This design was run with a modified .lib file in place of the original IHP SG13G2 PDK's. Gate delays, capacitances and power were changed (see the excerpt below), so these are not the results of the original IHP SG13G2. The PDK's .lef, .gds and wire RC files are unchanged.

**src/rtl/cordic_pkg.sv**
```systemverilog
// Shared types for the CORDIC sharing arbiter: FSM state encoding,
// phase range limit and the response record.
// Optional engine watchdog is enabled with CORDIC_ARB_TIMEOUT_EN (see top).
package cordic_pkg;

  typedef enum logic [1:0] {IDLE, ISSUE, BUSY, RESP} arb_state_t;

  localparam int PKG_EXPAND_BIT = 16;
  // 360 degrees in fixed point; phases at or above this are rejected
  localparam longint PHASE_MAX = longint'(360) << PKG_EXPAND_BIT;

  function automatic longint phase_max(input int expand_bit);
    return longint'(360) << expand_bit;
  endfunction

  // Response record sized for the widest supported configuration
  // (NUM_REQ <= 8, DATA_WIDTH <= 64); the top narrows it on output.
  localparam int RSP_IDW = 3;
  localparam int RSP_DW  = 64;

  typedef struct packed {
    logic [RSP_IDW-1:0] id;
    logic [RSP_DW-1:0]  sin;
    logic [RSP_DW-1:0]  cos;
    logic               err;
  } rsp_t;

endpackage

```
**src/rtl/cordic_share_arb_rr_arbiter.sv**
```systemverilog
// Combinational round-robin picker: first set request at or after ptr,
// wrapping modulo NUM_REQ. The pointer register lives in the parent.
module rr_arbiter #(
  parameter  int NUM_REQ = 4,
  localparam int ID_W    = $clog2(NUM_REQ)
) (
  input  logic [NUM_REQ-1:0] req,
  input  logic [ID_W-1:0]    ptr,
  input  logic               en,
  output logic [NUM_REQ-1:0] gnt,
  output logic [ID_W-1:0]    gnt_idx
);

  logic [ID_W-1:0] idx;
  logic            found;

  // Walk the ring starting at ptr, stop at the first requester
  always_comb begin
    gnt     = '0;
    gnt_idx = '0;
    found   = 1'b0;
    idx     = ptr;
    for (int i = 0; i < NUM_REQ; i++) begin
      if (en && !found && req[idx]) begin
        found   = 1'b1;
        gnt_idx = idx;
      end
      idx = (idx == ID_W'(NUM_REQ - 1)) ? '0 : idx + 1'b1;
    end
    if (found) gnt[gnt_idx] = 1'b1;
  end

endmodule

```
**src/rtl/cordic_share_arb.sv**
```systemverilog
// Shares one iterative sin/cos CORDIC engine between NUM_REQ requesters:
// round-robin grant, phase range check, one-cycle engine start, and a single
// valid/ready response port tagged with the requester id.
// Define CORDIC_ARB_TIMEOUT_EN to add an engine watchdog of TIMEOUT cycles.
module cordic_share_arb
  import cordic_pkg::*;
#(
  parameter int NUM_REQ    = 4,
  parameter int ID_W       = $clog2(NUM_REQ),
  parameter int DATA_WIDTH = 32,
  parameter int EXPAND_BIT = 16,
  parameter int TIMEOUT    = 64
) (
  input  logic                          clk,
  input  logic                          rst_n,
  input  logic [NUM_REQ-1:0]            req_valid,
  output logic [NUM_REQ-1:0]            req_ready,
  input  logic [NUM_REQ*DATA_WIDTH-1:0] req_phase,
  output logic                          eng_start,
  output logic [DATA_WIDTH-1:0]         eng_phase,
  input  logic                          eng_done,
  input  logic [DATA_WIDTH-1:0]         eng_sin,
  input  logic [DATA_WIDTH-1:0]         eng_cos,
  output logic                          rsp_valid,
  input  logic                          rsp_ready,
  output logic [ID_W-1:0]               rsp_id,
  output logic [DATA_WIDTH-1:0]         rsp_sin,
  output logic [DATA_WIDTH-1:0]         rsp_cos,
  output logic                          rsp_err
);

  if (NUM_REQ < 2 || NUM_REQ > 8 || DATA_WIDTH > RSP_DW || TIMEOUT < 1) begin : g_bad_cfg
    $error("cordic_share_arb: unsupported parameter set");
  end

  localparam logic [DATA_WIDTH:0] PMAX = (DATA_WIDTH+1)'(phase_max(EXPAND_BIT));

  arb_state_t             state_q, state_d;
  logic                   run_q;
  logic [ID_W-1:0]        ptr_q, ptr_nxt, gnt_idx;
  logic [NUM_REQ-1:0]     gnt;
  logic                   hs, in_range, to_hit;
  logic [DATA_WIDTH-1:0]  gnt_phase;
  rsp_t                   rsp_q;

  // run_q keeps req_ready low while reset is asserted and for the first edge after
  rr_arbiter #(.NUM_REQ(NUM_REQ)) u_rr (
    .req     (req_valid),
    .ptr     (ptr_q),
    .en      (state_q == IDLE && run_q),
    .gnt     (gnt),
    .gnt_idx (gnt_idx)
  );

  assign req_ready = gnt;
  assign hs        = |(req_valid & gnt);
  assign in_range  = {1'b0, gnt_phase} < PMAX;
  assign ptr_nxt   = (gnt_idx == ID_W'(NUM_REQ - 1)) ? '0 : gnt_idx + 1'b1;

  // Phase mux driven by the one-hot grant
  always_comb begin
    gnt_phase = '0;
    for (int i = 0; i < NUM_REQ; i++)
      if (gnt[i]) gnt_phase = req_phase[i*DATA_WIDTH +: DATA_WIDTH];
  end

`ifdef CORDIC_ARB_TIMEOUT_EN
  localparam int TO_W = $clog2(TIMEOUT + 1);
  logic [TO_W-1:0] to_cnt_q;

  assign to_hit = (to_cnt_q == TO_W'(TIMEOUT - 1));

  // Watchdog: cleared on issue, counts BUSY cycles
  always_ff @(posedge clk or negedge rst_n) begin
    if (!rst_n)                to_cnt_q <= '0;
    else if (state_q == ISSUE) to_cnt_q <= '0;
    else if (state_q == BUSY)  to_cnt_q <= to_cnt_q + 1'b1;
  end
`else
  assign to_hit = 1'b0;
`endif

  // State register
  always_ff @(posedge clk or negedge rst_n) begin
    if (!rst_n) begin
      state_q <= IDLE;
      run_q   <= 1'b0;
    end else begin
      state_q <= state_d;
      run_q   <= 1'b1;
    end
  end

  // Next-state: eng_done only matters while BUSY
  always_comb begin
    state_d = state_q;
    case (state_q)
      IDLE:    if (hs) state_d = in_range ? ISSUE : RESP;
      ISSUE:   state_d = BUSY;
      BUSY:    if (eng_done || to_hit) state_d = RESP;
      RESP:    if (rsp_ready) state_d = IDLE;
      default: state_d = IDLE;
    endcase
  end

  // Pointer, engine phase and response capture
  always_ff @(posedge clk or negedge rst_n) begin
    if (!rst_n) begin
      ptr_q     <= '0;
      eng_phase <= '0;
      rsp_q     <= '0;
    end else if (hs) begin
      ptr_q     <= ptr_nxt;
      rsp_q.id  <= RSP_IDW'(gnt_idx);
      rsp_q.sin <= '0;
      rsp_q.cos <= '0;
      rsp_q.err <= !in_range;
      if (in_range) eng_phase <= gnt_phase;
    end else if (state_q == BUSY) begin
      if (eng_done) begin
        rsp_q.sin <= RSP_DW'(eng_sin);
        rsp_q.cos <= RSP_DW'(eng_cos);
        rsp_q.err <= 1'b0;
      end else if (to_hit) begin
        rsp_q.sin <= '0;
        rsp_q.cos <= '0;
        rsp_q.err <= 1'b1;
      end
    end
  end

  assign eng_start = (state_q == ISSUE);
  assign rsp_valid = (state_q == RESP);
  assign rsp_id    = ID_W'(rsp_q.id);
  assign rsp_sin   = DATA_WIDTH'(rsp_q.sin);
  assign rsp_cos   = DATA_WIDTH'(rsp_q.cos);
  assign rsp_err   = rsp_q.err;

endmodule
```
**config.mk**
```make
export PLATFORM = ihp-sg13g2
export DESIGN_NAME = cordic_share_arb
export DESIGN_NICKNAME = d
export VERILOG_FILES = /design/src/rtl/cordic_pkg.sv /design/src/rtl/cordic_share_arb_rr_arbiter.sv /design/src/rtl/cordic_share_arb.sv
export SDC_FILE = /design/constraint.sdc
export NUM_CORES = 1
export LEC_CHECK = 0
export BUFFER_PORTS_ARGS = -buffer_cell sg13g2_buf_2
export CORE_MARGIN = 20
export CORE_UTILIZATION = 48
export DETAILED_ROUTE_END_ITERATION = 10
export LIB_FILES = /design/modified/sg13g2_stdcell_typ_1p20V_25C.lib
export PLACE_DENSITY = 0.83
export SETUP_SLACK_MARGIN = 0.3
export SLEW_MARGIN = 25
export SYNTH_ARGS = -nofsm -noshare
export SYNTH_HDL_FRONTEND = slang
export SYNTH_SLANG_ARGS = --single-unit
```
**constraint.sdc**
```tcl
create_clock -name clk -period 1.35 [get_ports clk]
set_clock_uncertainty 0.05 [all_clocks]
set_input_delay 0.405 -clock clk [delete_from_list [all_inputs] [get_ports clk]]
set_output_delay 0.405 -clock clk [all_outputs]
set_load 0.02 [all_outputs]
```
**ihp-sg13g2_excerpts/config.mk**
```make
# Some lines of ihp-sg13g2/config.mk
# The design's config.mk overrides what is set with ?=.
export DONT_USE_CELLS += \
sg13g2_lgcp_1 \
sg13g2_sighold \
sg13g2_slgcp_1 \
sg13g2_dfrbp_2
export MIN_ROUTING_LAYER    ?= Metal2
export MAX_ROUTING_LAYER    ?= Metal5
```
**ihp-sg13g2_excerpts/tech.lef**
```lef
# Some lines of ihp-sg13g2/lef/sg13g2_tech.lef
LAYER Metal2
  TYPE ROUTING ;
  DIRECTION VERTICAL ;
  PITCH 0.48 ;
  WIDTH 0.20 ;
END Metal2
LAYER Metal3
  TYPE ROUTING ;
  DIRECTION HORIZONTAL ;
  PITCH 0.42 ;
  WIDTH 0.20 ;
END Metal3
LAYER Metal4
  TYPE ROUTING ;
  DIRECTION VERTICAL ;
  PITCH 0.48 ;
  WIDTH 0.20 ;
END Metal4
LAYER Metal5
  TYPE ROUTING ;
  DIRECTION HORIZONTAL ;
  PITCH 0.42 ;
  WIDTH 0.20 ;
END Metal5
# Some lines of ihp-sg13g2/lef/sg13g2_stdcell.lef
SITE CoreSite
  CLASS CORE ;
  SIZE 0.48 BY 3.78 ;
END CoreSite
```
**ihp-sg13g2_excerpts/setRC.tcl**
```tcl
# Some lines of ihp-sg13g2/setRC.tcl
# Resistance in kohm and capacitance in pF, per um of wire. Final timing uses extracted values instead.
set_layer_rc -layer Metal2 -resistance 2.53519E-03 -capacitance 1.69121E-04
set_layer_rc -layer Metal3 -resistance 1.54329E-03 -capacitance 1.82832E-04
set_layer_rc -layer Metal4 -resistance 6.31424E-04 -capacitance 1.66454E-04
set_layer_rc -layer Metal5 -resistance 6.84051E-04 -capacitance 8.57431E-05
set_wire_rc -signal -resistance 2.07259E-03 -capacitance 1.73072E-04
set_wire_rc -clock -resistance 2.48603E-03 -capacitance 1.44812E-04
```
**ihp-sg13g2_excerpts/modified/cells.lib**
```liberty
/* modified .lib: these are not the original PDK's values */
/* An excerpt, not the whole library; the values are the modified ones that the flow read. It holds,
   for a selection of cell families, the type with the most instances after synthesis of run 1. It
   also covers part of the worst setup path after synthesis of run 1. Delay tables are given for
   some arcs of that path, cut to the rows and columns near its slews and loads. Further tables are
   examples, with their first few index points only. Everything else is left out. */
/* /design/modified/sg13g2_stdcell_typ_1p20V_25C.lib (modified) */
library (sg13g2_stdcell_typ_1p20V_25C) {
  delay_model : table_lookup;
  capacitive_load_unit (1,pf);
  leakage_power_unit : "1pW";
  time_unit : "1ns";
  voltage_unit : "1V";
  input_threshold_pct_fall : 50;
  input_threshold_pct_rise : 50;
  nom_voltage : 1.2;
  output_threshold_pct_fall : 50;
  output_threshold_pct_rise : 50;
  slew_lower_threshold_pct_fall : 20;
  slew_lower_threshold_pct_rise : 20;
  slew_upper_threshold_pct_fall : 80;
  slew_upper_threshold_pct_rise : 80;
  power_lut_template (POWER_7x7ds1) {
    variable_1 : input_transition_time;
    variable_2 : total_output_net_capacitance;
  }
  lu_table_template (TIMING_DELAY_7x7ds1) {
    variable_1 : input_net_transition;
    variable_2 : total_output_net_capacitance;
  }
  power_lut_template (passive_POWER_7x1ds1) {
    variable_1 : input_transition_time;
  }
  cell (sg13g2_a21oi_1) {
    area : 9.072;
    cell_leakage_power : 230.099;
    pin (Y) {
      direction : "output";
      function : "!((A1*A2)+B1)";
      timing () {
        related_pin : "A1";
        timing_sense : negative_unate;
        timing_type : combinational;
        cell_fall (TIMING_DELAY_7x7ds1) {
          index_1 ("0.0186, 0.0966");
          index_2 ("0.001, 0.0234");
          values ( \
            "0.0284308, 0.0966794", \
            "0.0494155, 0.126927" \
          );
        }
      }
      internal_power () {
        related_pin : "B1";
        rise_power (POWER_7x7ds1) {
          index_1 ("0.0186, 0.0966, 0.174");
          index_2 ("0.001, 0.0234, 0.039");
          values ( \
            "0.00160949, 0.00193062, 0.00190099", \
            "0.00156683, 0.00175201, 0.00178648", \
            "0.00167735, 0.00169707, 0.00173977" \
          );
        }
      }
    }
    pin (A1) {
      direction : "input";
      capacitance : 0.00277281;
    }
    pin (A2) {
      direction : "input";
      capacitance : 0.00280553;
    }
    pin (B1) {
      direction : "input";
      capacitance : 0.00264803;
    }
  }
  cell (sg13g2_and3_1) {
    area : 12.7008;
    cell_leakage_power : 155.462;
    pin (X) {
      direction : "output";
      function : "(A*B*C)";
      timing () {
        related_pin : "A";
        timing_sense : positive_unate;
        timing_type : combinational;
        cell_rise (TIMING_DELAY_7x7ds1) {
          index_1 ("0.0186, 0.0966, 0.174");
          index_2 ("0.001, 0.0234");
          values ( \
            "0.0665263, 0.122476", \
            "0.090058, 0.146385", \
            "0.107188, 0.164651" \
          );
        }
      }
    }
    pin (A) {
      direction : "input";
      capacitance : 0.00289072;
    }
    pin (B) {
      direction : "input";
      capacitance : 0.00286643;
    }
    pin (C) {
      direction : "input";
      capacitance : 0.00287563;
    }
  }
  cell (sg13g2_buf_1) {
    area : 7.2576;
    cell_leakage_power : 147.825;
    pin (X) {
      direction : "output";
      function : "A";
      timing () {
        related_pin : "A";
        timing_sense : positive_unate;
        timing_type : combinational;
        cell_rise (TIMING_DELAY_7x7ds1) {
          index_1 ("0.0186, 0.0966");
          index_2 ("0.001, 0.0234");
          values ( \
            "0.0258445, 0.0599638", \
            "0.0431466, 0.0775986" \
          );
        }
        cell_fall (TIMING_DELAY_7x7ds1) {
          index_1 ("0.0186, 0.0966");
          index_2 ("0.001, 0.0234, 0.039, 0.0648");
          values ( \
            "0.0274031, 0.0561033, 0.0742425, 0.104087", \
            "0.0444503, 0.0739107, 0.0920842, 0.121953" \
          );
        }
      }
    }
    pin (A) {
      direction : "input";
      capacitance : 0.00262553;
    }
  }
  cell (sg13g2_dfrbpq_1) {
    area : 48.9888;
    cell_leakage_power : 1072.08;
    pin (Q) {
      direction : "output";
      function : "IQ";
      timing () {
        related_pin : "CLK";
        timing_sense : non_unate;
        timing_type : rising_edge;
        cell_rise (TIMING_DELAY_7x7ds1) {
          index_1 ("0.0186, 0.0966");
          index_2 ("0.001, 0.0234, 0.039");
          values ( \
            "0.128176, 0.181676, 0.217195", \
            "0.158984, 0.212956, 0.24857" \
          );
        }
      }
    }
    pin (CLK) {
      direction : "input";
      capacitance : 0.00249271;
      internal_power () {
        rise_power (passive_POWER_7x1ds1) {
          index_1 ("0.0186, 0.0966");
          values ( \
            "0.0106049, 0.0102341" \
          );
        }
      }
    }
    pin (D) {
      direction : "input";
      capacitance : 0.00127766;
    }
    pin (RESET_B) {
      direction : "input";
      capacitance : 0.00457799;
    }
    ff (IQ,IQN) {
      clear : "RESET_B'";
      clocked_on : "CLK";
      next_state : "D";
    }
  }
  cell (sg13g2_inv_1) {
    area : 5.4432;
    cell_leakage_power : 111.516;
    pin (Y) {
      direction : "output";
      function : "!(A)";
      timing () {
        related_pin : "A";
        timing_sense : negative_unate;
        timing_type : combinational;
        cell_rise (TIMING_DELAY_7x7ds1) {
          index_1 ("0.0186, 0.0966, 0.174");
          index_2 ("0.001, 0.0234, 0.039");
          values ( \
            "0.0189195, 0.0781051, 0.117886", \
            "0.0366467, 0.117189, 0.158555", \
            "0.0455026, 0.148148, 0.194338" \
          );
        }
      }
    }
    pin (A) {
      direction : "input";
      capacitance : 0.00295347;
    }
  }
  cell (sg13g2_mux2_1) {
    area : 18.144;
    cell_leakage_power : 302.997;
    pin (X) {
      direction : "output";
      function : "(!S*A0)+(S*A1)";
      timing () {
        related_pin : "A0";
        timing_sense : positive_unate;
        timing_type : combinational;
        cell_rise (TIMING_DELAY_7x7ds1) {
          index_1 ("0.0186, 0.0966");
          index_2 ("0.001, 0.0234");
          values ( \
            "0.0474351, 0.0898365", \
            "0.068758, 0.111359" \
          );
        }
      }
    }
    pin (A0) {
      direction : "input";
      capacitance : 0.00333666;
    }
    pin (A1) {
      direction : "input";
      capacitance : 0.00346153;
    }
    pin (S) {
      direction : "input";
      capacitance : 0.00606037;
    }
  }
  cell (sg13g2_nand2_1) {
    area : 7.2576;
    cell_leakage_power : 139.742;
    pin (Y) {
      direction : "output";
      function : "!(A*B)";
      timing () {
        related_pin : "A";
        timing_sense : negative_unate;
        timing_type : combinational;
        cell_rise (TIMING_DELAY_7x7ds1) {
          index_1 ("0.0186, 0.0966");
          index_2 ("0.001, 0.0234, 0.039");
          values ( \
            "0.0118134, 0.0451674, 0.0676499", \
            "0.0227269, 0.0673468, 0.0906313" \
          );
        }
      }
      internal_power () {
        related_pin : "B";
        rise_power (POWER_7x7ds1) {
          index_1 ("0.0186, 0.0966, 0.174");
          index_2 ("0.001, 0.0234");
          values ( \
            "0.00237851, 0.00255841", \
            "0.00219249, 0.00239242", \
            "0.00233435, 0.00231723" \
          );
        }
      }
    }
    pin (A) {
      direction : "input";
      capacitance : 0.00256848;
    }
    pin (B) {
      direction : "input";
      capacitance : 0.00265053;
    }
  }
  cell (sg13g2_nor2b_1) {
    area : 9.072;
    cell_leakage_power : 285.265;
    pin (Y) {
      direction : "output";
      function : "!(A+!B_N)";
      timing () {
        related_pin : "B_N";
        timing_sense : positive_unate;
        timing_type : combinational;
        cell_rise (TIMING_DELAY_7x7ds1) {
          index_1 ("0.0186, 0.0966");
          index_2 ("0.001, 0.0234, 0.039");
          values ( \
            "0.0488856, 0.138175, 0.199236", \
            "0.0716917, 0.16115, 0.222398" \
          );
        }
      }
    }
    pin (A) {
      direction : "input";
      capacitance : 0.00271884;
    }
    pin (B_N) {
      direction : "input";
      capacitance : 0.00210731;
    }
  }
  cell (sg13g2_nor3_1) {
    area : 9.072;
    pin (Y) {
      direction : "output";
      function : "!(A+B+C)";
      timing () {
        related_pin : "B";
        timing_sense : negative_unate;
        timing_type : combinational;
        cell_rise (TIMING_DELAY_7x7ds1) {
          index_1 ("0.0186, 0.0966");
          index_2 ("0.001, 0.0234");
          values ( \
            "0.0485036, 0.183712", \
            "0.0656084, 0.203248" \
          );
        }
      }
    }
    pin (A) {
      direction : "input";
      capacitance : 0.00280021;
    }
    pin (B) {
      direction : "input";
      capacitance : 0.0028107;
    }
    pin (C) {
      direction : "input";
      capacitance : 0.00269585;
    }
  }
  cell (sg13g2_o21ai_1) {
    area : 9.072;
    cell_leakage_power : 172.23;
    pin (Y) {
      direction : "output";
      function : "!((A1+A2)*B1)";
      timing () {
        related_pin : "A1";
        timing_sense : negative_unate;
        timing_type : combinational;
        cell_rise (TIMING_DELAY_7x7ds1) {
          index_1 ("0.0186, 0.0966");
          index_2 ("0.001, 0.0234, 0.039");
          values ( \
            "0.0347576, 0.116286, 0.172112", \
            "0.0495811, 0.133137, 0.189109" \
          );
        }
      }
    }
    pin (A1) {
      direction : "input";
      capacitance : 0.00337155;
    }
    pin (A2) {
      direction : "input";
      capacitance : 0.0033406;
    }
    pin (B1) {
      direction : "input";
      capacitance : 0.00320963;
    }
  }
  cell (sg13g2_or4_1) {
    area : 14.5152;
    cell_leakage_power : 179.958;
    pin (X) {
      direction : "output";
      function : "(A+B+C+D)";
      timing () {
        related_pin : "B";
        timing_sense : positive_unate;
        timing_type : combinational;
        cell_rise (TIMING_DELAY_7x7ds1) {
          index_1 ("0.0186, 0.0966");
          index_2 ("0.001, 0.0234");
          values ( \
            "0.0500772, 0.101277", \
            "0.081093, 0.132559" \
          );
        }
      }
    }
    pin (A) {
      direction : "input";
      capacitance : 0.00217379;
    }
    pin (B) {
      direction : "input";
      capacitance : 0.00209761;
    }
    pin (C) {
      direction : "input";
      capacitance : 0.00207009;
    }
    pin (D) {
      direction : "input";
      capacitance : 0.00200112;
    }
  }
  cell (sg13g2_tiehi) {
    area : 7.2576;
    cell_leakage_power : 90.5831;
    pin (L_HI) {
      direction : "output";
      function : "1";
    }
  }
}
```
Results with the modified .lib:
* Yosys cells after proc, flatten, opt, wreduce, memory -nomap -nowiden *
Cells that the tools add are included.

cells by class
  order comparisons = 7
  eq/ne operators = 10
  reductions and logical operators = 20
  multiplexer cells = 35
  $add $sub $neg = 4
  bitwise gates (word level) = 1

operators by type and width
  operator                                                            count
  2-to-1 mux 97 bit                                                   3
  2-to-1 mux 32 bit                                                   4
  < comparator 32 x 25 -> 1 bit (second input constant)               1
  2-to-1 mux 2 bit                                                    12
  < comparator 2 x 3 -> 1 bit (second input constant)                 5
  equality test 2 bit (second input constant)                         6
  logical AND 1 bit                                                   9
  2-to-1 mux 1 bit                                                    9
  adder 2 x 1 -> 2 bit (second input constant)                        4
  binary-select mux 1 bit (select 2 bit)                              4
  one-hot mux 2 bit (4 select lines)                                  1
  AND 4 bit                                                           1
  zero test 1 bit                                                     4
  2-to-1 mux 4 bit                                                    1
  inequality test 2 bit (second input constant)                       2
  AND reduction 2 bit                                                 2
  nonzero test 2 bit                                                  2
  OR reduction 4 bit                                                  1
  AND reduction 3 bit                                                 1
  demux 1 bit (select 2 bit)                                          1
  equality test 2 x 1 -> 1 bit (second input constant)                1
  greater-or-equal comparator 2 x 1 -> 1 bit (second input constant)  1
  zero test 2 bit                                                     1
  inequality test 2 x 1 -> 1 bit (second input constant)              1

storage, ports and cells
  register bits = 104
  output and inout port bits = 105
  bits of input ports = 200

* Depth between registers and ports, before layout *
Gate-level depths: netlist of run 1.

  word-level depth = 29
  mapped depth = 11

* By module *
A second synthesis of run 1 with hierarchy kept.

second synthesis, totals
  cell total of the unflattened synthesis = 642
  area total of the unflattened synthesis = 10223.0 um2

by module, submodules not included
  module            times used  cells an instance  area each (um2)  sequential area each (um2)
  cordic_share_arb  1           577                9546.4           5094.8
  rr_arbiter        1           65                 676.7            0.0

* Least setup slack after synthesis of run 1 *
No wires, ideal clock.

  kind = input port to output port
  start = in req_valid[0]
  end = out req_ready[0]
  required time = 0.895 ns
  path slack = -0.013 ns
  arrival time = 0.908 ns
  stages on the path = 6
  path through = nor2b_1 or4_1 buf_1 a21oi_1 buf_1 nor3_1

on the way
  word-level cells in the longest chain between the ends = 21
  elaborated cells on any way between the ends = 32
  classes of those cells = order compare: 2; mux: 19; reduce/logical: 11

RTL lines
  item                                                                                                             line                               text
  start: declaration                                                                                               cordic_share_arb.sv:16             input logic [NUM_REQ-1:0] req_valid,
  binary-select mux 1 bit (select 2 bit)                                                                           cordic_share_arb_rr_arbiter.sv:24  if (en && !found && req[idx]) begin
  2-to-1 mux 1 bit (not written as such)                                                                           cordic_share_arb_rr_arbiter.sv:24
  logical AND 1 bit                                                                                                cordic_share_arb_rr_arbiter.sv:24
  2-to-1 mux 1 bit                                                                                                 cordic_share_arb_rr_arbiter.sv:24
  zero test 1 bit                                                                                                  cordic_share_arb_rr_arbiter.sv:24
  logical AND 1 bit (2 in a row)                                                                                   cordic_share_arb_rr_arbiter.sv:24
  2-to-1 mux 1 bit                                                                                                 cordic_share_arb_rr_arbiter.sv:24
  zero test 1 bit                                                                                                  cordic_share_arb_rr_arbiter.sv:24
  (+3 left out)                                                                                                    --
  zero test 1 bit                                                                                                  cordic_share_arb_rr_arbiter.sv:24
  logical AND 1 bit (2 in a row)                                                                                   cordic_share_arb_rr_arbiter.sv:24
  2-to-1 mux 2 bit                                                                                                 cordic_share_arb_rr_arbiter.sv:24
  < comparator 2 x 3 -> 1 bit (not written as such) or greater-or-equal comparator 2 x 1 -> 1 bit (tied branches)  cordic_share_arb_rr_arbiter.sv:30  if (found) gnt[gnt_idx] = 1'b1;
  logical AND 1 bit (not written as such)                                                                          cordic_share_arb_rr_arbiter.sv:30
  2-to-1 mux 1 bit (not written as such)                                                                           cordic_share_arb_rr_arbiter.sv:30
  demux 1 bit (select 2 bit)                                                                                       cordic_share_arb_rr_arbiter.sv:30
  2-to-1 mux 4 bit *                                                                                               cordic_share_arb_rr_arbiter.sv:30
  end: declaration                                                                                                 cordic_share_arb.sv:17             output logic [NUM_REQ-1:0] req_ready,

Mark *: on every way between the ends. The rest lies on a longest branch, timed or not. The select of a mux whose other input is x is not followed.

* Worst setup path after layout of run 1 *
  start = in req_valid[0]
  end = reg ptr_q[1]

on the way
  word-level cells in the longest chain between the ends = 23
  elaborated cells on any way between the ends = 37
  classes of those cells = add/sub: 1; order compare: 2; eq/ne: 1; mux: 20; bitwise: 1; reduce/logical: 12

RTL lines
  item                                                                                                             line                               text
  binary-select mux 1 bit (select 2 bit)                                                                           cordic_share_arb_rr_arbiter.sv:24
  2-to-1 mux 1 bit (not written as such)                                                                           cordic_share_arb_rr_arbiter.sv:24
  logical AND 1 bit                                                                                                cordic_share_arb_rr_arbiter.sv:24
  2-to-1 mux 1 bit                                                                                                 cordic_share_arb_rr_arbiter.sv:24
  zero test 1 bit                                                                                                  cordic_share_arb_rr_arbiter.sv:24
  logical AND 1 bit (2 in a row)                                                                                   cordic_share_arb_rr_arbiter.sv:24
  2-to-1 mux 1 bit                                                                                                 cordic_share_arb_rr_arbiter.sv:24
  zero test 1 bit                                                                                                  cordic_share_arb_rr_arbiter.sv:24
  (+6 left out)                                                                                                    --
  2-to-1 mux 2 bit                                                                                                 cordic_share_arb_rr_arbiter.sv:24
  < comparator 2 x 3 -> 1 bit (not written as such) or greater-or-equal comparator 2 x 1 -> 1 bit (tied branches)  cordic_share_arb_rr_arbiter.sv:30
  logical AND 1 bit (not written as such)                                                                          cordic_share_arb_rr_arbiter.sv:30
  2-to-1 mux 1 bit (not written as such)                                                                           cordic_share_arb_rr_arbiter.sv:30
  demux 1 bit (select 2 bit)                                                                                       cordic_share_arb_rr_arbiter.sv:30
  2-to-1 mux 4 bit                                                                                                 cordic_share_arb_rr_arbiter.sv:30
  AND 4 bit                                                                                                        cordic_share_arb.sv:56             assign hs = |(req_valid & gnt);
  OR reduction 4 bit                                                                                               cordic_share_arb.sv:56
  end signal: assignment                                                                                           cordic_share_arb.sv:113            ptr_q <= ptr_nxt;
  end: declaration                                                                                                 cordic_share_arb.sv:40             logic [ID_W-1:0] ptr_q, ptr_nxt, gnt_idx;

Several ways; a longest one is shown, not always the timed one. The select of a mux whose other input is x is not followed.
A chain may end at the register's enable or synchronous reset.

* Use of the excerpt's cells after synthesis of run 1 *
cells by type
  cell                           count  area of all instances (um2)
  nand2_1                        162    1175.7
  a21oi_1                        112    1016.1
  dfrbpq_1                       104    5094.8
  buf_1                          46     333.8
  mux2_1                         27     489.9
  and3_1                         24     304.8
  nor2b_1                        13     117.9
  o21ai_1                        13     117.9
  or4_1                          4      58.1
  nor3_1                         4      36.3
  inv_1                          3      16.3
  tiehi                          1      7.3
  types not in the excerpt (21)  92     1099.4
  all cells                      605    9868.4

* Cell delays on the worst setup path before layout of run 1 *
No wires, ideal clock.

start of the path
  kind = input port to output port
  arrival at the input port = 0.4050 ns

arc by arc
  cell     timing arc  edges         input slew (ns)  fanout  output load (pF)  arc delay (ns)
  nor2b_1  B_N to Y    rise to rise  0.0000           2       0.0074            0.0691
  or4_1    B to X      rise to rise  0.0562           1       0.0027            0.0688
  buf_1    A to X      rise to rise  0.0196           6       0.0160            0.0490
  a21oi_1  A1 to Y     rise to fall  0.0387           5       0.0135            0.0732
  buf_1    A to X      fall to fall  0.0706           10      0.0272            0.0724
  nor3_1   B to Y      fall to rise  0.0475           1       0.0200            0.1703

end of the path
  arrival time = 0.9077 ns
  required time = 0.8950 ns
  path slack = -0.0127 ns

Results with the modified .lib:
==> results of run 1 <==
power breakdown:
part | switching (µW) | total (µW) | internal [µW]
sequential | 419 | 6020 | 5600
combinational | 2660 | 4900 | 2240
clock | 909 | 3120 | 2210
total | 3990 | 14000 | 10100
repair_timing:
action / in CTS / in global routing
resized for setup: 45 / 32
setup buffers: 52 / 24
endpoints found under the hold margin: 0 / 0
pin swaps: 17 / 7
endpoints found under the setup margin: 68 / 61
cloned: 0 / 0
state kept, by name, summed over array words and instances (netlist names):
register and cells:
eng_phase 32, rsp_cos 32, rsp_sin 32, ptr_q 2, rsp_id 2, state_q 2, rsp_err 1, run_q 1
stage by stage:
step | std cells | hold WS (ns) | area [µm²]
6_report | 1074 | 0.1598 | 14990
5_1_grt | 1074 | 0.1676 | 14990
4_1_cts | 1050 | 0.1596 | 14680
3_5_place_dp | 973 | 0.1539 | 13160
3_3_place_gp | 973 | 0.1510 | 13160
2_1_floorplan | 605 | 0.1788 | 9959
cells by family after synthesis:
family	count (synthesis)	synth area share (%)
simple gates	264	22.76
compound gates	153	15.44
flops	104	51.63
buf+inv	54	4.357
mux	29	5.736
other cells	1	0.07354
cell type report:
cell class | instances | area, µm² | share of cell area (%)
inverters | 3 | 16.33 | 0.1089
tie cells | 1 | 7.258 | 0.04842
multi-input cells | 446 | 4449 | 29.68
repair buffers | 495 | 4614 | 30.78
flip-flops and latches | 104 | 5095 | 33.99
clock buffers | 25 | 807.4 | 5.387
synth_stat cells:
cell      number
nand4_1        3
or2_1          3
or3_1          3
nor4_2         1
dfrbpq_1     104
nor2_2         1
nand3_1       10
a21o_1         3
and3_1        24
nand3b_1       1
a21oi_2        1
nor2_1        12
nand2_1      162
tiehi          1
mux2_1        27
buf_8          2
o21ai_1       13
and4_1         2
buf_2          2
a22oi_1        3
nor4_1         5
nand2b_1       5
inv_1          3
and2_1        10
a21oi_1      112
buf_4          1
nor3_1         4
mux4_1         2
buf_1         46
a221oi_1      21
nor2b_2        1
nor2b_1       13
or4_1          4
critical path: stages:
cell and delay, ns:
buf_16 0.03, buf_8 0.03, nor2b_2 0.06, or4_1 0.19
a21oi_2 0.07, buf_2 0.05, nor2_2 0.03, buf_2 0.04
buf_1 0.03, buf_1 0.03, buf_1 0.04, buf_1 0.03
buf_1 0.04, buf_1 0.03, buf_1 0.03, buf_1 0.03
buf_2 0.04, buf_1 0.03, buf_1 0.03, buf_2 0.03
buf_2 0.04, buf_1 0.04, or3_1 0.09
worst paths after layout:
kind	startpoint	depth (start not counted)	slack [ns]	to
min in group asynchronous	rst_n	2	0.44	state_q[0]
max reg2reg	ptr_q[1]	21	-0.04	ptr_q[1]
max	req_valid[0]	23	-0.11	ptr_q[1]
min	eng_phase[27]	1	0.16	eng_phase[27]
min reg2reg	eng_phase[27]	1	0.16	eng_phase[27]
max in group asynchronous	rst_n	4	0.59	rsp_cos[5]
per-layer routing:
metal	vias up	share of wire, %	GRT usage, %	wire length [µm]
Metal1	3120	-	-	-
Metal2	2980	48	30.97	15870
Metal3	425	43	18.84	14330
Metal4	6	9.1	0.8740	3008
Metal5	-	0.042	0	14
==> flow_summary_export.csv, run 1 <==
group,metric,value,unit
place,pre_cts_slack,-0.05170,ns
clocking,cts_tree,"done",
timing,tightest_slew,0.1663,ns
setup_path,cp.required,1.35,ns
timing,timing.fmax,684.2,MHz
finish,final_cell_mix,"buf_2, nand2_1, buf_1, a21oi_1, dfrbpq_1",
setup_path,arrival,1.46,ns
timing,fanout_violations,1,
floorplan,dieArea,0.03363,mm²
setup_path,setup.worst_path.class,"primary input to flop",
route,routed_wl,33220,µm
finish,final_common_cell,"buf_2",
flow_run,drv_cap,0,
place,dp_hpwl,24120,µm
finish,fillerInstances,815,
synth,syn_area,0.009869,mm²
timing,slew_viol_final,0,
floorplan,die_h,183.4,µm
finish,n_antenna_cell,0,
global_route,grt_pass1_vias,6321,
clocking,numCtsBuffers,17,
timing,finalSetupViolations,29,
route,antenna_left,0,
global_route,grt_overflow,0,
floorplan,rows,37,
finish,drive_gt1_share,37.15,%
floorplan,coreArea,0.02001,mm²
synth,ys_seq_elements,104,
synth,netlist.area_leader.share,51.63,%
route,dr_total_vias,6531,
timing,rsz0062_at_grt,"true",
place,numPortBuffers,304,
floorplan,tap_cells,0,
timing,maxSlewHeadroom,93.37,%
global_route,grt_antenna_before_repair,0,
route,drt_first_pass_iters,5,
pwr,p_leak,0.7171,µW
clocking,path_clk_slew,0.01,ns
floorplan,io-pin-count,305,
setup_path,start_kind,"primary input",
setup_path,setup.worst_path.end_class,"flop",
hold_path,hold_class,"flop to flop",
clocking,cts_hold_buf,0,
synth,yosys-top-cells-area,"dfrbpq_1, nand2_1, a21oi_1",
clocking,cts-root-buf,"buf_8",
synth,synth_seq_area_share,51.63,%
pwr,ir_worst_vdd,16.88,mV
clocking,clockBufferDepth,2,
synth,synth_top_area_cell,"dfrbpq_1",
clocking,ctsHtreeMaxLevel,4,
place,gp_congestion,0.6483,
outcome,status,"finished, violations left",
finish,areaGrowthSynthToFinish,51.88,%
clocking,cts_sinks,104,
route,drt_iter0_markers,488,
route,wl_per_cell,30.93,µm
finish,nNetsFinal,1268,
route,drc_errors,0,
floorplan,initial_core_util,49.33,%
setup_path,crit_fanout,4,
timing,setup_tns,-0.6540,ns
timing,period_minus_slack,1.461,ns
synth,yosysWarningCount,1,
timing,finalCritPeriodShare,108.3,%
synth,synthCells,605,
synth,synth_cell_types,33,
outcome,failed_checks,"max-fanout violations, negative setup slack",
pwr,p_total,14040,µW
global_route,grt_pass1_wl,46250,µm
floorplan,fp.dieW,183.4,µm
route,viasPerCell,6.081,
synth,avgSynthCellArea,16.31,µm²
finish,final_util,74.92,%
timing,hold_viol,0,
synth,syn_nets,805,
clocking,clock_latency,0.15,ns
pwr,power.density,937.0,mW/mm²
timing,layout_setup_ws,-0.1115,ns
global_route,grt_usage,12.29,%
global_route,grt_max_degree,17,
Power figures use the tool's default switching activity.
==> run 2: changes to the inputs <==
--- a/config.mk
+++ b/config.mk
@@ -13,4 +13,5 @@
 export PLACE_DENSITY = 0.83
 export SETUP_SLACK_MARGIN = 0.3
+export SKIP_CTS_REPAIR_TIMING = 1
 export SLEW_MARGIN = 25
 export SYNTH_ARGS = -nofsm -noshare
==> constraint.sdc (replaced) <==
create_clock -name clk -period 1.35 [get_ports clk]
set_clock_uncertainty 0.05 [all_clocks]
set_input_delay 0.27 -clock clk [delete_from_list [all_inputs] [get_ports clk]]
set_output_delay 0.27 -clock clk [all_outputs]
set_load 0.02 [all_outputs]
Results with the modified .lib:
==> flow_summary_export.csv, run 2 (synthesized netlist as in run 1, its figures left out) <==
group,metric,value,unit
pwr,power.density,961.6,mW/mm²
floorplan,initial_core_util,49.33,%
timing,slew_viol_final,0,
finish,fillerInstances,934,
global_route,grt_usage,11.17,%
hold_path,hold_class,"flop to flop",
pwr,p_total,13630,µW
floorplan,coreArea,0.02001,mm²
floorplan,dieArea,0.03363,mm²
outcome,status,"finished, violations left",
timing,rsz0062_at_grt,"true",
setup_path,arrival,0.83,ns
setup_path,cp.required,1.03,ns
setup_path,setup.worst_path.class,"primary input to output pin",
route,routed_wl,29370,µm
timing,finalCritPeriodShare,84.98,%
timing,tightest_slew,0.1644,ns
setup_path,crit_fanout,8,
setup_path,cp_top_family,"buffers and inverters",
place,dp_hpwl,23810,µm
route,drc_errors,0,
timing,finalSetupViolations,0,
timing,period_minus_slack,1.147,ns
floorplan,tap_cells,0,
setup_path,path_depth,10,
finish,nNetsFinal,1192,
finish,final_cell_mix,"buf_2, nand2_1, a21oi_1, dfrbpq_1, buf_1",
global_route,grt_pass1_vias,5792,
floorplan,io-pin-count,305,
finish,n_antenna_cell,0,
floorplan,die_h,183.4,µm
timing,setup_tns,0,ns
clocking,numCtsBuffers,17,
clocking,path_clk_slew,0.01,ns
finish,areaGrowthSynthToFinish,43.63,%
clocking,cts_sinks,104,
global_route,grt_overflow,0,
clocking,clockBufferDepth,2,
outcome,failed_checks,"max-fanout violations",
pwr,p_leak,0.7599,µW
setup_path,r2r_start,"ptr_q[0]",
setup_path,start_kind,"primary input",
clocking,cts_tree,"done",
setup_path,timing.rr.end,"eng_phase[13]",
route,antenna_left,0,
setup_path,rrSetupSlack,0.24,ns
place,numPortBuffers,304,
flow_run,drv_cap,0,
floorplan,fp.dieW,183.4,µm
timing,maxSlewHeadroom,93.44,%
hold_path,hp-start,"eng_phase[26]",
setup_path,slowest_stage,"or3_1",
route,viasPerCell,5.838,
route,drt_first_pass_iters,5,
finish,final_common_cell,"buf_2",
route,dr_total_vias,5826,
setup_path,crit_buf_inv,6,
global_route,grt_antenna_before_repair,0,
timing,timing.fmax,871.7,MHz
floorplan,rows,37,
pwr,ir_worst_vdd,17.09,mV
clocking,clock_latency,0.15,ns
setup_path,worst_path_largest_cell_delay,0.11,ns
setup_path,critPathLaunch,"req_valid[2]",
route,wl_per_cell,29.43,µm
finish,drive_gt1_share,37.17,%
global_route,grt_pass1_wl,41990,µm
timing,hold_viol,0,
setup_path,crit_end,"req_ready[3]",
setup_path,reg2regPathDepth,12,
setup_path,crit_chain,"buf_8, nor2b_2, a221oi_1, buf_2, or3_1, buf_2, buf_8, buf_8, nor2_2, buf_2",
clocking,ctsHtreeMaxLevel,4,
timing,fanout_violations,1,
clocking,cts-root-buf,"buf_8",
route,drt_iter0_markers,380,
place,gp_congestion,0.6455,
global_route,grt_max_degree,17,
setup_path,setup.worst_path.end_class,"output pin",
==> run 2: how the worst min path moves through the flow <==
stage	end	depth (start not counted)	slack (ns)
6_report	eng_phase[26]	1	0.16
2_1_floorplan	state_q[0]	1	0.18
3_3_place_gp	rsp_err	2	0.16
4_1_cts	rsp_cos[14]	3	0.15
5_1_grt	rsp_sin[7]	3	0.15
3_5_place_dp	rsp_err	2	0.15
==> run 2: per-layer routing <==
metal / up-vias / wire, µm / global-route usage, %
Metal2: 2627 / 14290 / 26.81
Metal5: - / 0 / 0
Metal3: 223 / 13860 / 18.67
Metal1: 2976 / - / -
Metal4: 0 / 1222 / 0.1345
==> run 2: layout make-up <==
type / count / area [µm²] / area share [%]
clock buffers: 25 / 807.4 / 5.696
inverters: 3 / 16.33 / 0.1152
tie cells: 1 / 7.258 / 0.05120
multi-input cells: 446 / 4387 / 30.95
flip-flops and latches: 104 / 5100 / 35.98
repair buffers: 419 / 3856 / 27.20
==> run 2: per-stage QoR <==
stage	worst slack (ns)	std cells	hold WS [ns]	util [%]	area, µm²
5_1_grt	0.1580	998	0.1538	70.85	14170
3_5_place_dp	0.02229	944	0.1546	64.41	12890
6_report	0.2028	998	0.1552	70.85	14170
4_1_cts	0.04727	969	0.1529	68.45	13690
2_1_floorplan	0.1807	605	0.1788	-	9894
3_3_place_gp	0.06320	944	0.1552	64.41	12890
==> run 2: power by group <==
group	switching, µW	internal, µW
clock	910	2210
sequential	413	5610
combinational	2470	2010
total	3800	9830
==> run 3: changes to the inputs <==
CORE_UTILIZATION = 43   (was 48)
PLACE_DENSITY = 0.78   (was 0.83)
clock period = 1 ns   (was 1.35 ns; I/O delays follow)
Results with the modified .lib:
==> flow_summary_export.csv, run 3 (synthesized netlist as in run 1, its figures left out) <==
group,metric,value,unit
finish,fin_cells,1059,
clocking,clock_latency,0.15,ns
finish,final_common_cell,"buf_2",
pwr,power.density,1261,mW/mm²
place,dp_hpwl,25670,µm
setup_path,crit_buf_inv,4,
route,metal3WireLength,15330,µm
finish,final_cell_mix,"buf_2, nand2_1, buf_1, dfrbpq_1, a21oi_2",
floorplan,die_h,191.5,µm
floorplan,initial_core_util,44.27,%
route,antenna_left,0,
setup_path,worst_path_largest_cell_delay,0.16,ns
global_route,grt_pass1_vias,6015,
clocking,cts_sinks,104,
setup_path,cpMostUsedCell,"mux2_1",
clocking,numCtsBuffers,17,
timing,finalSetupViolations,36,
route,route.metal4.wl,831,µm
setup_path,start_kind,"flop",
pwr,ir_worst_vdd,26.49,mV
timing,fanout_violations,1,
pwr,p_leak,0.8819,µW
route,dr_total_vias,6001,
timing,timing.fmax,916.6,MHz
flow_run,drv_cap,0,
timing,tightest_slew,0.1378,ns
finish,final_util,71.08,%
outcome,status,"finished, violations left",
finish,design_area,0.01584,mm²
setup_path,arrival,1.10,ns
hold_path,hold_class,"primary input to flop",
clocking,cts-root-buf,"buf_8",
timing,whs,0.09374,ns
global_route,grt_usage,10.58,%
timing,layout_setup_ws,-0.09096,ns
clocking,clockBufferDepth,2,
setup_path,slowest_stage,"dfrbpq_2",
floorplan,coreArea,0.02229,mm²
finish,areaGrowthSynthToFinish,60.54,%
floorplan,tap_cells,0,
route,routed_wl,31140,µm
setup_path,crit_fanout,8,
route,drt_iter0_markers,288,
finish,drive_gt1_share,46.18,%
route,drc_errors,0,
route,wl_metal2,14990,µm
setup_path,crit_chain,"buf_2, nand2b_1, and4_2, nor2_2, buf_2, mux2_1, mux2_1, o21ai_1, a21oi_2, buf_8, buf_16, mux2_1",
place,dp_cells,1000,
finish,nNetsFinal,1253,
finish,multiInputGateArea,0.004754,mm²
clocking,cts_tree,"done",
floorplan,dieArea,0.03667,mm²
clocking,path_clk_slew,0.01,ns
global_route,grt_antenna_before_repair,0,
place,numPortBuffers,304,
setup_path,cp_top_family,"multiplexers",
setup_path,cp.required,1.01,ns
timing,maxSlewHeadroom,94.51,%
finish,n_antenna_cell,0,
floorplan,fp.dieW,191.5,µm
timing,finalCritPeriodShare,109.1,%
timing,rsz0062_at_grt,"true",
setup_path,setup.worst_path.end_class,"flop",
floorplan,io-pin-count,305,
timing,period_minus_slack,1.091,ns
route,wl_per_cell,29.41,µm
timing,hold_viol,0,
finish,seq_area,0.005100,mm²
global_route,grt_max_degree,17,
timing,slew_viol_final,0,
route,drt_first_pass_iters,4,
route,viasPerCell,5.667,
outcome,failed_checks,"max-fanout violations, negative setup slack",
clocking,ctsHtreeMaxLevel,4,
place,placed_cell_area,0.01378,mm²
place,pre_cts_slack,-0.1629,ns
global_route,grt_overflow,0,
route,top_layer,"Metal4",
place,gp_congestion,0.6140,
setup_path,setup.worst_path.class,"flop to flop",
floorplan,rows,39,
global_route,grt_pass1_wl,43410,µm
finish,fillerInstances,990,
run 3: changes by cell type in the layout (fill, tap and decap cells not counted), sizes merged:
cell / previous run / this run
buf: 444 / 505
run 3: area by class of cell:
| type | count | area share, % |
|---|---|---|
| tie | 1 | 0.04581 |
| timing repair buffer | 480 | 32.55 |
| inverter | 3 | 0.1145 |
| clock buffer | 25 | 5.096 |
| sequential | 104 | 32.19 |
| multi-input combinational | 446 | 30.00 |
run 3: worst paths after layout:
check                      slack, ns            end     startpoint  cells past startpoint
setup / recovery               -0.09  eng_phase[18]       ptr_q[0]                     12
hold / removal                  0.09     state_q[1]      rsp_ready                      2
setup reg to reg               -0.09  eng_phase[18]       ptr_q[0]                     12
hold reg to reg                 0.16  eng_phase[28]  eng_phase[28]                      1
max in group asynchronous       0.50  eng_phase[19]          rst_n                      3
min in group asynchronous       0.13    rsp_cos[20]          rst_n                      1
run 3: metal layers:
metal   GRT usage (%)  up-vias
Metal1              -     3090
Metal3          18.91      158
Metal2          23.88     2753
Metal5              0        -
Metal4              0        0
run 3: report_power, final:
group / total (µW) / switching, µW / internal, µW
registers: 8150 / 574 / 7580
logic: 7600 / 3740 / 3870
clock network: 4220 / 1240 / 2980
run 3: stage by stage:
stage | total power (µW) | TNS [ns]
after floorplan | 11810 | -2.187
after global placement | 14510 | -4.513
after detailed placement | 14650 | -5.527
after CTS | 18920 | -1.762
after global routing | 20810 | -4.397
final | 19980 | -2.786
